===== src/rtl/rmp_stp.sv =====
// rmp_stp: programmable stepped-staircase generator for fast-DAC carry and step-linearity checks.
// Produces bipolar, unipolar, sawtooth or static staircases with a saturated, registered output.
module rmp_stp #(
    parameter int unsigned W  = 16,
    parameter int unsigned KW = 4,
    parameter int unsigned DW = 6
) (
    input  logic                 clk,
    input  logic                 rst,
    input  logic                 en,
    input  logic [31:0]          N,
    input  logic signed [W-1:0]  step,
    input  logic signed [W-1:0]  offset,
    input  logic [KW-1:0]        k_max,
    input  logic [DW-1:0]        n_hold,
    input  logic [DW-1:0]        n_ramp,
    input  logic [DW-1:0]        n_peak,
    input  logic [1:0]           mode,
    input  logic                 oneshot,
    input  logic                 trig,
    output logic signed [W-1:0]  out,
    output logic                 sync,
    output logic                 done
);

    // Level needs one extra bit over W+KW so the negated peak never wraps; the sum one more.
    localparam int unsigned LW = W + KW + 1;
    localparam int unsigned SW = W + KW + 2;

    localparam logic signed [SW-1:0] SatHi = {{(SW - W + 1){1'b0}}, {(W - 1){1'b1}}};
    localparam logic signed [SW-1:0] SatLo = {{(SW - W + 1){1'b1}}, {(W - 1){1'b0}}};

    localparam logic [1:0] ModeBipolar = 2'd0;
    localparam logic [1:0] ModeSaw     = 2'd2;
    localparam logic [1:0] ModeStatic  = 2'd3;

    typedef enum logic [2:0] {
        StHold,
        StUp,
        StPeak,
        StDown,
        StIdle
    } state_e;

    state_e               state_q, state_d;
    logic [31:0]          cnt_q, cnt_d;
    logic                 tick;
    logic [DW-1:0]        dwell_q, dwell_d;
    logic [DW-1:0]        n_cur, last_cur;
    logic [KW-1:0]        idx_q, idx_d;
    logic                 pol_q, pol_d;     // 1 = negative half
    logic signed [W-1:0]  step_q, step_d;
    logic [KW-1:0]        kmax_q, kmax_d;
    logic [1:0]           mode_q, mode_d;
    logic                 sync_q, sync_d;
    logic                 done_q, done_d;
    logic signed [LW-1:0] level_q, level_d;
    logic signed [W-1:0]  out_q, out_d;

    logic                 to_hold;
    logic                 pol_new;
    logic                 flat;

    logic signed [LW-1:0] step_x, idx_x, mag;
    logic signed [SW-1:0] sum;

    // Prescaler: one tick every N enabled cycles (N of 0 or 1 ticks every enabled cycle).
    always_comb begin
        tick  = 1'b0;
        cnt_d = cnt_q;
        if (en) begin
            if ((N > 32'd1) && (cnt_q < (N - 32'd1))) begin
                cnt_d = cnt_q + 32'd1;
            end else begin
                cnt_d = '0;
                tick  = 1'b1;
            end
        end
    end

    // Dwell target for the current state; a programmed 0 behaves like 1.
    always_comb begin
        case (state_q)
            StUp, StDown: n_cur = n_ramp;
            StPeak:       n_cur = n_peak;
            default:      n_cur = n_hold;
        endcase
        last_cur = (n_cur == '0) ? '0 : (n_cur - DW'(1));
    end

    // Staircase sequencer: next state, index, polarity, parameter latching and sync.
    always_comb begin
        state_d = state_q;
        dwell_d = dwell_q;
        idx_d   = idx_q;
        pol_d   = pol_q;
        step_d  = step_q;
        kmax_d  = kmax_q;
        mode_d  = mode_q;
        sync_d  = 1'b0;
        to_hold = 1'b0;
        pol_new = pol_q;
        flat    = (kmax_q == '0) || (mode_q == ModeStatic);

        if (state_q == StIdle) begin
            // Trigger restarts immediately; free-running mode waits for a tick.
            if (trig || (!oneshot && tick)) begin
                state_d = StHold;
                dwell_d = '0;
                idx_d   = '0;
                pol_d   = 1'b0;
                step_d  = step;
                kmax_d  = k_max;
                mode_d  = mode;
                sync_d  = 1'b1;
            end
        end else if (tick) begin
            // Compare with < so a live dwell shortened below the count still moves on.
            if (dwell_q < last_cur) begin
                dwell_d = dwell_q + DW'(1);
            end else begin
                dwell_d = '0;
                case (state_q)
                    StHold: begin
                        if (flat) begin
                            to_hold = 1'b1;
                        end else if (kmax_q == KW'(1)) begin
                            state_d = StPeak;
                            idx_d   = kmax_q;
                        end else begin
                            state_d = StUp;
                            idx_d   = KW'(1);
                        end
                    end
                    StUp: begin
                        if (idx_q < (kmax_q - KW'(1))) begin
                            idx_d = idx_q + KW'(1);
                        end else begin
                            state_d = StPeak;
                            idx_d   = kmax_q;
                        end
                    end
                    StPeak: begin
                        if ((kmax_q > KW'(1)) && (mode_q != ModeSaw)) begin
                            state_d = StDown;
                            idx_d   = kmax_q - KW'(1);
                        end else begin
                            to_hold = 1'b1;
                            pol_new = (mode_q == ModeBipolar) ? ~pol_q : 1'b0;
                        end
                    end
                    StDown: begin
                        if (idx_q > KW'(1)) begin
                            idx_d = idx_q - KW'(1);
                        end else begin
                            to_hold = 1'b1;
                            pol_new = (mode_q == ModeBipolar) ? ~pol_q : 1'b0;
                        end
                    end
                    default: ;
                endcase

                if (to_hold) begin
                    state_d = StHold;
                    idx_d   = '0;
                    pol_d   = pol_new;
                    // Returning to HOLD on the positive side closes a period.
                    if (!pol_new) begin
                        step_d = step;
                        kmax_d = k_max;
                        mode_d = mode;
                        sync_d = 1'b1;
                        if (oneshot) begin
                            state_d = StIdle;
                        end
                    end
                end
            end
        end

        done_d = (state_d == StIdle);
    end

    // Level for the upcoming state: signed index times the latched step.
    always_comb begin
        step_x  = {{(LW - W){step_d[W-1]}}, step_d};
        idx_x   = {{(LW - KW){1'b0}}, idx_d};
        mag     = step_x * idx_x;
        level_d = pol_d ? -mag : mag;
    end

    // Offset plus level, clamped to the W-bit signed range.
    always_comb begin
        sum = {{(SW - W){offset[W-1]}}, offset} + {{(SW - LW){level_q[LW-1]}}, level_q};
        if (sum > SatHi) begin
            out_d = {1'b0, {(W - 1){1'b1}}};
        end else if (sum < SatLo) begin
            out_d = {1'b1, {(W - 1){1'b0}}};
        end else begin
            out_d = sum[W-1:0];
        end
    end

    // Prescaler counter register.
    always_ff @(posedge clk) begin
        if (rst) begin
            cnt_q <= '0;
        end else begin
            cnt_q <= cnt_d;
        end
    end

    // Sequencer state, latched parameters and level register.
    always_ff @(posedge clk) begin
        if (rst) begin
            state_q <= StHold;
            dwell_q <= '0;
            idx_q   <= '0;
            pol_q   <= 1'b0;
            step_q  <= step;
            kmax_q  <= k_max;
            mode_q  <= mode;
            level_q <= '0;
            sync_q  <= 1'b0;
            done_q  <= 1'b0;
        end else begin
            state_q <= state_d;
            dwell_q <= dwell_d;
            idx_q   <= idx_d;
            pol_q   <= pol_d;
            step_q  <= step_d;
            kmax_q  <= kmax_d;
            mode_q  <= mode_d;
            level_q <= level_d;
            sync_q  <= sync_d;
            done_q  <= done_d;
        end
    end

    // Output register; keeps following offset even while disabled.
    always_ff @(posedge clk) begin
        if (rst) begin
            out_q <= '0;
        end else begin
            out_q <= out_d;
        end
    end

    assign out  = out_q;
    assign sync = sync_q;
    assign done = done_q;

endmodule


===== config.mk =====
export PLATFORM = asap7
export DESIGN_NAME = rmp_stp
export DESIGN_NICKNAME = d
export VERILOG_FILES = /design/src/rtl/rmp_stp.sv
export SDC_FILE = /design/constraint.sdc
export NUM_CORES = 1
export LEC_CHECK = 0
export BUFFER_PORTS_ARGS = -buffer_cell BUFx2_ASAP7_75t_R
export CELL_PAD_IN_SITES_DETAIL_PLACEMENT = 0
export CELL_PAD_IN_SITES_GLOBAL_PLACEMENT = 1
export CORE_MARGIN = 2.5
export CORE_UTILIZATION = 43
export CORNER = TC
export CTS_CLUSTER_DIAMETER = 15
export DETAILED_ROUTE_END_ITERATION = 6
export PLACE_DENSITY_LB_ADDON = 0.1
export SKIP_LAST_GASP = 1
export SLEW_MARGIN = 20
export SYNTH_ARGS = -nofsm -noshare
export SYNTH_HDL_FRONTEND = slang
export SYNTH_SLANG_ARGS = --single-unit

===== constraint.sdc =====
# times in ps, capacitances in fF
create_clock -name clk -period 1240 [get_ports clk]
set_input_delay 62 -clock clk [delete_from_list [all_inputs] [get_ports clk]]
set_output_delay 62 -clock clk [all_outputs]
set_load 1 [all_outputs]

Word level (Yosys, flattened, before mapping)
Index checks and enable logic that the tools add are counted.
- add/sub/neg operators: 9
- multipliers: 1
- divide/modulo/power cells: 0
- order comparisons: 8
- equal/unequal tests: 12
- shift-type cells: 0
- muxes and demuxes: 81
- bitwise operators: 1
- reduce and logical (&&, ||, !) cells: 17
- operators by type and width (cell ; count):
    16-bit 2-to-1 mux ; 8
    4-bit 2-to-1 mux ; 17
    32-bit by 1-bit adder with 32-bit output (second input constant) ; 1
    32-bit by 1-bit > comparator with 1-bit output (second input constant) ; 1
    32-bit < comparator ; 1
    32-bit 2-to-1 mux ; 1
    32-bit by 1-bit subtractor with 32-bit output (second input constant) ; 1
    3-bit 2-to-1 mux ; 10
    6-bit 2-to-1 mux ; 5
    1-bit 2-to-1 mux ; 25
    16-bit by 21-bit adder with 22-bit output ; 1
    22-bit by 16-bit > comparator with 1-bit output (second input constant) ; 1
    22-bit by 16-bit < comparator with 1-bit output (second input constant) ; 1
    16-bit by 5-bit multiplier with 21-bit output ; 1
    21-bit 2-to-1 mux ; 1
    21-bit negator ; 1
    2-bit 2-to-1 mux ; 8
    4-bit case mux with 4 select lines ; 1
    15-bit 2-to-1 mux ; 1
    6-bit case mux with 2 select lines ; 1
    3-bit case mux with 3 select lines ; 1
    4-bit by 1-bit > comparator with 1-bit output (second input constant) ; 2
    4-bit by 1-bit subtractor with 4-bit output (second input constant) ; 2
    6-bit by 1-bit adder with 6-bit output (second input constant) ; 1
    28 further kinds ; 36
- register bits after elaboration: 107
- latch bits: 0
- bits in writable memories: 0
- bits in read-only memories: 0
- input port bits: 93
- output and inout port bits: 18
- memories: 0

Logic depth before layout (Yosys ltp)
Gate-level depths: netlist of run 1.
- depth in word-level cells: 17
- gate-level depth with buffers: 41

Worst setup path before layout of run 1
OpenSTA, ideal clock, no wires.
- path type: input-to-reg
- start: in N[19]
- end: reg level_q[18]
- library setup time: 16.9 ps
- arrival time: 1327.9 ps
- path slack: -104.8 ps
- cell stages on the path: 39
- path through: BUFx2 OR4x1 OR5x1 NOR3x1 XOR2x2 XNOR2x2 OR4x1 OR3x1 OR2x2 AO21x1 BUFx2 NOR3x1 AO221x1 BUFx2 BUFx2 AND2x2 AND3x1 FAx1 [3 not listed] FAx1 MAJx2 MAJx2 MAJx2 MAJx2 MAJx2 MAJx2 MAJx2 MAJx2 MAJx2 MAJx2 MAJx2 MAJx2 XNOR2x2 OR4x1 OAI21x1 AND2x2 AO21x2
- cells in the longest elaborated chain, start to end: 12
- elaborated cells between the ends (all ways): 20
- RTL lines (element ; RTL line ; RTL):
    start, declared ; 11 ; input logic [31:0] N,
    32-bit by 1-bit subtractor with 32-bit output ; 72 ; if ((N > 32'd1) && (cnt_q < (N - 32'd1))) begin
    32-bit < comparator ; 72 ;
    1-bit logical AND (*) ; 72 ;
    1-bit 2-to-1 mux (*) ; 72 ;
    1-bit 2-to-1 mux (*) ; 71 ; if (en) begin
    1-bit logical AND ; 107 ; if (trig || (!oneshot && tick)) begin
    1-bit logical OR ; 107 ;
    16-bit 2-to-1 mux / 4-bit 2-to-1 mux (equally long branches) ; 107 ;
    16-bit 2-to-1 mux / 4-bit 2-to-1 mux (equally long branches) ; 105 ; if (state_q == StIdle) begin
    16-bit by 5-bit multiplier with 21-bit output ; 188 ; mag = step_x * idx_x;
    21-bit negator ; 189 ; level_d = pol_d ? -mag : mag;
    21-bit 2-to-1 mux (*) ; 189 ;
    end signal, assigned ; 234 ; level_q <= level_d;
    end, declared ; 57 ; logic signed [LW-1:0] level_q, level_d;
Mark *: on every way between the ends. The rest lies on a longest branch, timed or not.
A chain may end at the register's enable or synchronous reset.

Worst setup path after layout of run 1
- start: reg state_q[2]
- end: reg level_q[18]
- cells in the longest elaborated chain, start to end: 13
- elaborated cells between the ends (all ways): 36
- RTL lines (element ; RTL line ; RTL):
    start, declared ; 45 ; state_e state_q, state_d;
    start signal, assigned ; 216 ; state_q <= StHold;
    start signal, assigned ; 227 ; state_q <= state_d;
    parallel branches: the longest is 12 deep, another holds 16-bit by 5-bit multiplier with 21-bit output ; n/a ;
    21-bit 2-to-1 mux (*) ; 189 ;
Every way passes the cells marked *. The select of a mux whose other input is x is not followed.

==> summary.txt, run 1 <==
sequential area share after synthesis: 19.8%
max-slew violations: 0
status: completed
Tcrit/Tclk final: 98.2%
Synth top area share: 19.8%
M2 Use GR: 17.8%
M4 usage in global routing: 2.10%
fillcell total: 1957
Worst Max-Slew Pin Slew: 148 ps
first-pass GRT wire length: 5500 um
die span in x: 24.0 um
Crit. End Element: flop
RSZ-0062 raised after global routing: true
fmax: 821 MHz
average size of a mapped cell: 0.120 sq um
Pwr Density: 1190 nW/um^2
final hold violation count: 0
area of the mapped netlist: 156 sq um
most frequent cell after synthesis: INVx1
DP Wirelength: 2900 um
fraction of registers with async set/reset: 0%
Crit Path Category: flop to flop
CP most frequent cell: MAJx2
CTS sink cnt: 106
yosys warns: 1
GRT busiest layer: M2
top cells by area, synth: DFFHQNx1, XNOR2x2, AND2x2, FAx1, AND3x1
Reg power frac: 49.5%
1st-pass router iterations: 4
layout net count: 1641
row count: 69
htree depth: 3
drt total wl: 3500 um
CTS root buffer: BUFx4
CTS Buf Count: 9
clock skew: 6.74 ps
area delta synth->final: 14.8%
Initial Util: 44.2%
Hold/Removal Path Class: input pin to flop
reg2reg start: state_q[2]
Worst EP required: 1301 ps
Switch Pwr: 0.0000668 W
grt M3 use: 13.1%
Sw Share: 31.2%
die area: 578 sq um
Post-synth top cells: INVx1, AND2x2, DFFHQNx1
share of cells above drive strength 1: 45.1%
Main synth FF type: DFFHQNx1
DR DRC count: 0
setup slack at placement: -37.2 ps
vias post-DR: 11900
critical path peak fanout: 6
clk buf depth: 2
Vias/cell: 7.19
number of global-route vias before repair: 10800
Core Area: 353 sq um
startpoint types: flop
clock share of power: 28.1%
Clk pin slew, worst setup/hold paths: 35 ps
grt ovf: 0
worst vdd ir: 0.000695 V
Sequential Area: 30.9 sq um
Ports: 111
n_diodes: 0
setup slack, reg-to-reg: 22 ps
total internal power: 0.000147 W
Setup-failing EPs final: 0
Setup crit start: state_q[2]
PortBufs: 110
gr usage total: 7.13%
post-route ant nets: 0
Power, Total: 0.000214 W
Clk Latency, worst-skew pair: 74 ps
relative slew slack: 53.9%
setup TNS: 0 ps
WL/cell: 2.12 um
TritonCTS clock tree: built
Lkg Pwr: 183 nW
Crit path largest cell delay: 76 ps
count of cell types in the netlist: 44
Post-Syn Nets: 1437
largest area contributor in the netlist: DFFHQNx1
Critical Path AT: 1279 ps
post-route setup slack: 21.8 ps
pin count of the biggest net entering global routing: 36
DR iter-0 viols: 229
Crit-path slowest cell: DFFHQNx2
Post-Syn Instances: 1305
routability cong.: 0.566
combinational fraction of design power: 22.3%
multi-input logic area: 114 sq um
Die Height: 24.0 um
# Max-Cap Violations: 0
#FFs+latches synth: 106
Hold Path Origin: step[12]
crit path time final: 1218 ps
## cells by family after synthesis
family          share of synthesized area, %
compound gates                          21.8
xor+xnor                                12.6
fa+ha+maj                               7.88
buf+inv                                 7.00
flops                                   19.8
simple gates                            30.9
## final timing paths
check	to	cells after the start
max	level_q[18]	35
min	step_q[12]	2
max reg2reg	level_q[18]	35
min reg2reg	cnt_q[31]	1
## layer usage
layer	share of wire [%]	wire length (um)	vias up
M6	0	0	0
M5	3.1	108	0
M1	-	-	4835
M4	7.3	257	70
M2	45	1560	6479
M7	0	0	-
M3	45	1570	493
## layout by cell type, fill, tap and decap left out, drive strengths merged, types with 4 or more instances in the layout
cell / n
NOR2: 58
AND4: 9
FA: 39
AND5: 7
AOI22: 6
XOR2: 26
AO22: 7
AO211: 4
OA22: 7
AOI21: 26
MAJ: 33
OR3: 78
XNOR2: 96
NOR3: 13
INV: 136
AOI211: 6
AO32: 10
AND2: 108
NAND2: 73
AO21: 66
OR2: 37
OAI21: 29
OA33: 8
OR4: 40
CKINVDC: 4
OR5: 10
AND3: 82
DFFHQN: 106
NAND3: 6
AO221: 14
OA211: 20
BUF: 266
OA21: 67
OA31: 7
## repair_timing
action,4_1_cts,5_1_grt
setup endpoints to repair,3,3
endpoints found under the hold margin,2,4
hold buffers,2,4
gates resized for setup,1,3
pin swaps,0,14
setup buffers,1,9
## worst max-delay path, delay by kind of cell (launching register included)
kind / cells / cell delay, ps
flip-flops: 1 / 76
AO/OA/AOI/OAI: 10 / 304
adder cells (fa/ha/maj): 15 / 508
XOR/XNOR: 2 / 65
AND/OR/NAND/NOR: 8 / 248
## registers in the layout, indices dropped and copies added, names as in the netlist
| name | cells |
|---|---|
| cnt_q | 32 |
| level_q | 20 |
| out | 16 |
| step_q | 16 |
| dwell_q | 6 |
| idx_q | 4 |
| kmax_q | 4 |
| state_q | 3 |
| mode_q | 2 |
| done | 1 |
| pol_q | 1 |
| sync | 1 |
## power by group through the flow
stage / sequential (W) / combinational, W / clock (W)
3_3_place_gp: 0.000110 / 0.0000473 / 0
3_5_place_dp: 0.000110 / 0.0000474 / 0
6_report: 0.000106 / 0.0000478 / 0.0000602
2_1_floorplan: 0.000110 / 0.0000323 / 0
4_1_cts: 0.000106 / 0.0000476 / 0.0000615
5_1_grt: 0.000106 / 0.0000502 / 0.0000645
## area by class of cell
| class | instances | share of cell area (%) |
|---|---|---|
| clock buffers | 10 | 0.578 |
| clock inverters | 6 | 0.904 |
| inverters | 134 | 3.27 |
| multi-input cells | 1002 | 63.8 |
| flip-flops and latches | 106 | 17.3 |
| well taps | 138 | 2.25 |
| repair buffers | 256 | 11.9 |
## per-stage QoR
stage          hold slack [ps]  utilization [%]  cell area, sq um  std cells
2_1_floorplan             62.9                -               157       1305
3_3_place_gp              65.2             49.6               175       1620
3_5_place_dp              67.1             49.6               175       1620
4_1_cts                 0.0383             50.4               178       1639
5_1_grt                  0.952             50.7               179       1652
6_report                  7.04             50.7               179       1652
Note: power is estimated with default switching activity, not from simulation.
==> run 2: changes to the inputs <==
CTS_BUF_LIST = BUFx16f_ASAP7_75t_R   (was default)
SLEW_MARGIN = 15   (was 20)
==> run 2 against run 1 <==
  * Critical path depth increased by 2
  * Die area unchanged
  * Final area increased by 0.68%
==> summary.txt, run 2 (synthesis results as in run 1) <==
status: completed
Crit path largest cell delay: 63 ps
pin count of the biggest net entering global routing: 36
most flop-heavy register: cnt_q
Tcrit/Tclk final: 98.0%
htree depth: 3
Ports: 111
Vias/cell: 7.23
gr usage total: 7.14%
max-slew violations: 0
Crit-path slowest cell: FAx1
grt ovf: 0
layout net count: 1632
Critical Path AT: 1253 ps
Largest regs: cnt_q x32, level_q x20
first-pass GRT wire length: 5510 um
Crit Path Category: input pin to flop
fin util: 51.0%
final instance area: 180 sq um
# Max-Cap Violations: 0
# hold bufs at CTS: 0
die area: 578 sq um
relative slew slack: 54.3%
number of global-route vias before repair: 10800
TritonCTS clock tree: built
row count: 69
CTS Buf Count: 9
post-route ant nets: 0
Clk pin slew, worst setup/hold paths: 14 ps
crit path time final: 1216 ps
Crit. End Element: flop
CP most frequent cell: MAJx2
Core Area: 353 sq um
Clk Latency, worst-skew pair: 52 ps
fmax: 823 MHz
fillcell total: 1939
M2 Use GR: 17.7%
Setup-failing EPs final: 0
Pwr Density: 1420 nW/um^2
1st-pass router iterations: 4
CP top delay family: adder cells
Hold/Removal Path Class: input pin to flop
multi-input logic area: 114 sq um
Crit path depth: 37
grt M3 use: 13.2%
Worst EP required: 1278 ps
n_diodes: 0
commonest cells after routing, fill and taps aside: INVx1, BUFx3, BUFx2
reg2reg path depth: 35
setup slack at placement: -37.2 ps
Die Height: 24.0 um
GRT busiest layer: M2
Hold Path Stages: 2
CTS root buffer: BUFx16f
M4 usage in global routing: 2.04%
share of cells above drive strength 1: 44.8%
die span in x: 24.0 um
Worst Max-Slew Pin Slew: 146 ps
commonest non-fill, non-tap cell in the layout: INVx1
RSZ-0062 raised after global routing: true
Sequential Area: 30.9 sq um
Lkg Pwr: 186 nW
DP Wirelength: 2900 um
Largest register FFs: 32
critical path peak fanout: 7
DR DRC count: 0
clk buf depth: 2
post-route setup slack: 24.4 ps
CTS sink cnt: 106
startpoint types: input pin
placed cell areas: 175 sq um
area delta synth->final: 15.6%
PortBufs: 110
Critical path buffers and inverters: 2
worst vdd ir: 0.000971 V
clock skew: 4.84 ps
drt total wl: 3500 um
Initial Util: 44.2%
DR iter-0 viols: 201
WL/cell: 2.13 um
vias post-DR: 11900
routability cong.: 0.566
final hold violation count: 0
run 2: cell count changes in the layout (fill, tap and decap cells not counted):
| cell | previous run | this run |
|---|---|---|
| BUFx16f | 0 | 9 |
| BUFx4 | 9 | 0 |
| BUFx2 | 116 | 110 |
| BUFx3 | 128 | 125 |
| BUFx4f | 2 | 1 |
| INVx2 | 0 | 1 |
run 2: final timing paths:
check / to / startpoint / slack, ps
hold / removal: kmax_q[2] / k_max[2] / 32
setup reg to reg: level_q[18] / state_q[2] / 26
setup / recovery: level_q[18] / N[15] / 24
hold reg to reg: cnt_q[31] / cnt_q[31] / 67
run 2: cell type report:
type	instances	share of cell area (%)
Inverter	134	3.25
Timing Repair Buffer	247	11.5
Multi-Input combinational cell	1002	63.4
Tap cell	138	2.23
Clock inverter	7	0.930
Sequential cell	106	17.2
Clock buffer	9	1.60
run 2: what timing repair did:
item | CTS | global route
pin swaps | 0 | 8
hold endpoints to repair | 0 | 0
setup buffers | 0 | 7
endpoints found under the setup margin | 2 | 3
gates resized for setup | 1 | 3
run 2: report_power, final:
part	switching (W)	leakage, nW	internal (W)
clock network	0.0000469	5.73	0.0000546
logic	0.0000231	157	0.0000241
registers	0.00000254	23.6	0.000105
run 2: layer usage:
layer  part of all wire, %  routed length (um)
M2                      45                1560
M3                      45                1580
M4                     7.3                 254
M5                     3.1                 110
M6                       0                   0
M7                       0                   0
run 2: stage by stage:
step	cells	hold slack (ps)	power [W]	setup TNS (ps)
2_1_floorplan	1305	62.9	0.000142	-130
3_3_place_gp	1620	65.2	0.000158	-85.3
3_5_place_dp	1620	67.1	0.000158	-103
4_1_cts	1636	27.1	0.000258	0
5_1_grt	1643	28.8	0.000263	-18.1
6_report	1643	32.0	0.000256	0
==> run 3: changes to the inputs <==
--- a/config.mk
+++ b/config.mk
@@ -11,5 +11,5 @@
 export CORE_MARGIN = 2.5
-export CORE_UTILIZATION = 43
+export CORE_UTILIZATION = 44
 export CORNER = TC
-export CTS_BUF_LIST = BUFx16f_ASAP7_75t_R
+export CTS_BUF_LIST = BUFx8_ASAP7_75t_R
 export CTS_CLUSTER_DIAMETER = 15
--- a/constraint.sdc
+++ b/constraint.sdc
@@ -4,2 +4,2 @@
 set_output_delay 62 -clock clk [all_outputs]
-set_load 1 [all_outputs]
+set_load 5 [all_outputs]
==> run 3 against run 2 <==
  * Hold slack worse by 10 ps
  * Via count up 0.40%
  * Final area down 0.90%
  * Critical endpoint unchanged
  * Largest power group unchanged
==> summary.txt, run 3 (synthesis results as in run 1) <==
n_diodes: 0
WL/cell: 2.12 um
most flop-heavy register: cnt_q
crit path time final: 1220 ps
Largest regs: cnt_q x32, level_q x20
TritonCTS clock tree: built
Crit-path slowest cell: DFFHQNx2
startpoint types: flop
Tcrit/Tclk final: 98.4%
Placed Cells incl. Taps: 1615
placed cell areas: 175 sq um
share of cells above drive strength 1: 44.7%
Pwr Density: 1250 nW/um^2
worst hold margin: 21.8 ps
Lkg Pwr: 183 nW
commonest cells after routing, fill and taps aside: INVx1, BUFx3, BUFx2
final non-filler cell total: 1641
CP top delay family: adder cells
# Max-Cap Violations: 0
Core Area: 344 sq um
Largest register FFs: 32
PortBufs: 110
DP Wirelength: 2860 um
die area: 568 sq um
critical path peak fanout: 6
clock skew: 5.09 ps
Critical path buffers and inverters: 1
pin count of the biggest net entering global routing: 37
Hold/Removal Path Class: input pin to flop
fillcell total: 1920
drt total wl: 3480 um
Ports: 111
Initial Util: 45.3%
Crit path largest cell delay: 74 ps
Worst Max-Slew Pin Slew: 124 ps
first-pass GRT wire length: 5500 um
Vias/cell: 7.27
1st-pass router iterations: 4
clk buf depth: 2
htree depth: 3
routability cong.: 0.555
multi-input logic area: 114 sq um
DR DRC count: 0
Critical Path AT: 1268 ps
grt ovf: 0
DR iter-0 viols: 256
layout net count: 1632
Crit Path Category: flop to flop
die span in x: 23.8 um
number of global-route vias before repair: 10900
max-slew violations: 0
Clk pin slew, worst setup/hold paths: 22 ps
post-route ant nets: 0
area delta synth->final: 14.5%
relative slew slack: 61.2%
CTS root buffer: BUFx8
CP most frequent cell: MAJx2
wire length on M2: 1530 um
Setup-failing EPs final: 0
final instance area: 179 sq um
gr usage total: 7.37%
M4 wire len: 289 um
fmax: 819 MHz
status: completed
Sequential Area: 30.9 sq um
M3 routed WL: 1550 um
final hold violation count: 0
worst vdd ir: 0.000609 V
commonest non-fill, non-tap cell in the layout: INVx1
RSZ-0062 raised after global routing: true
CTS Buf Count: 9
Worst EP required: 1288 ps
vias post-DR: 11900
CTS sink cnt: 106
row count: 68
Crit. End Element: flop
Die Height: 23.8 um
Clk Latency, worst-skew pair: 60 ps
[run 3: report_power, final]
| group | internal (W) | switching (W) | leakage (nW) |
|---|---|---|---|
| clock network | 0.0000285 | 0.0000398 | 3.02 |
| logic | 0.0000244 | 0.0000248 | 156 |
| registers | 0.000104 | 0.00000253 | 23.6 |
[run 3: layout make-up]
type,instances,share of cell area (%)
inverters,134,3.28
well taps,136,2.22
repair buffers,247,11.5
clock buffers,9,0.881
flip-flops and latches,106,17.3
multi-input cells,1002,63.9
clock inverters,7,0.849
[run 3: final timing paths]
kind	slack, ps	from	depth (start not counted)	end
worst max-delay path	20	state_q[2]	35	level_q[18]
worst min-delay path	22	k_max[1]	2	kmax_q[1]
worst max register to register	20	state_q[2]	35	level_q[18]
worst min register to register	68	cnt_q[31]	1	cnt_q[31]
[run 3: metrics by stage]
step                setup TNS (ps)  util [%]  total power, W  worst slack, ps
floorplan                     -130         -        0.000144            -54.0
global route                 -13.4      51.9        0.000231            -12.9
finish                           0      51.9        0.000224             19.5
global placement             -58.1      50.7        0.000159            -25.2
detailed placement           -77.6      50.7        0.000159            -29.1
CTS                              0      51.6        0.000225            0.359
[run 3: metal layers]
metal	global-route usage, %	vias to the layer above	share of wire (%)
M4	2.24	69	8.3
M6	0	0	0
M5	1.76	0	3.0
M2	18.3	6547	44
M7	0	-	0
M3	13.6	493	44
M1	-	4813	-
[run 3: what timing repair did]
action / 4_1_cts / 5_1_grt
hold buffers: 0 / 0
setup buffers: 0 / 10
endpoints found under the setup margin: 0 / 4
gates resized for setup: 0 / 5
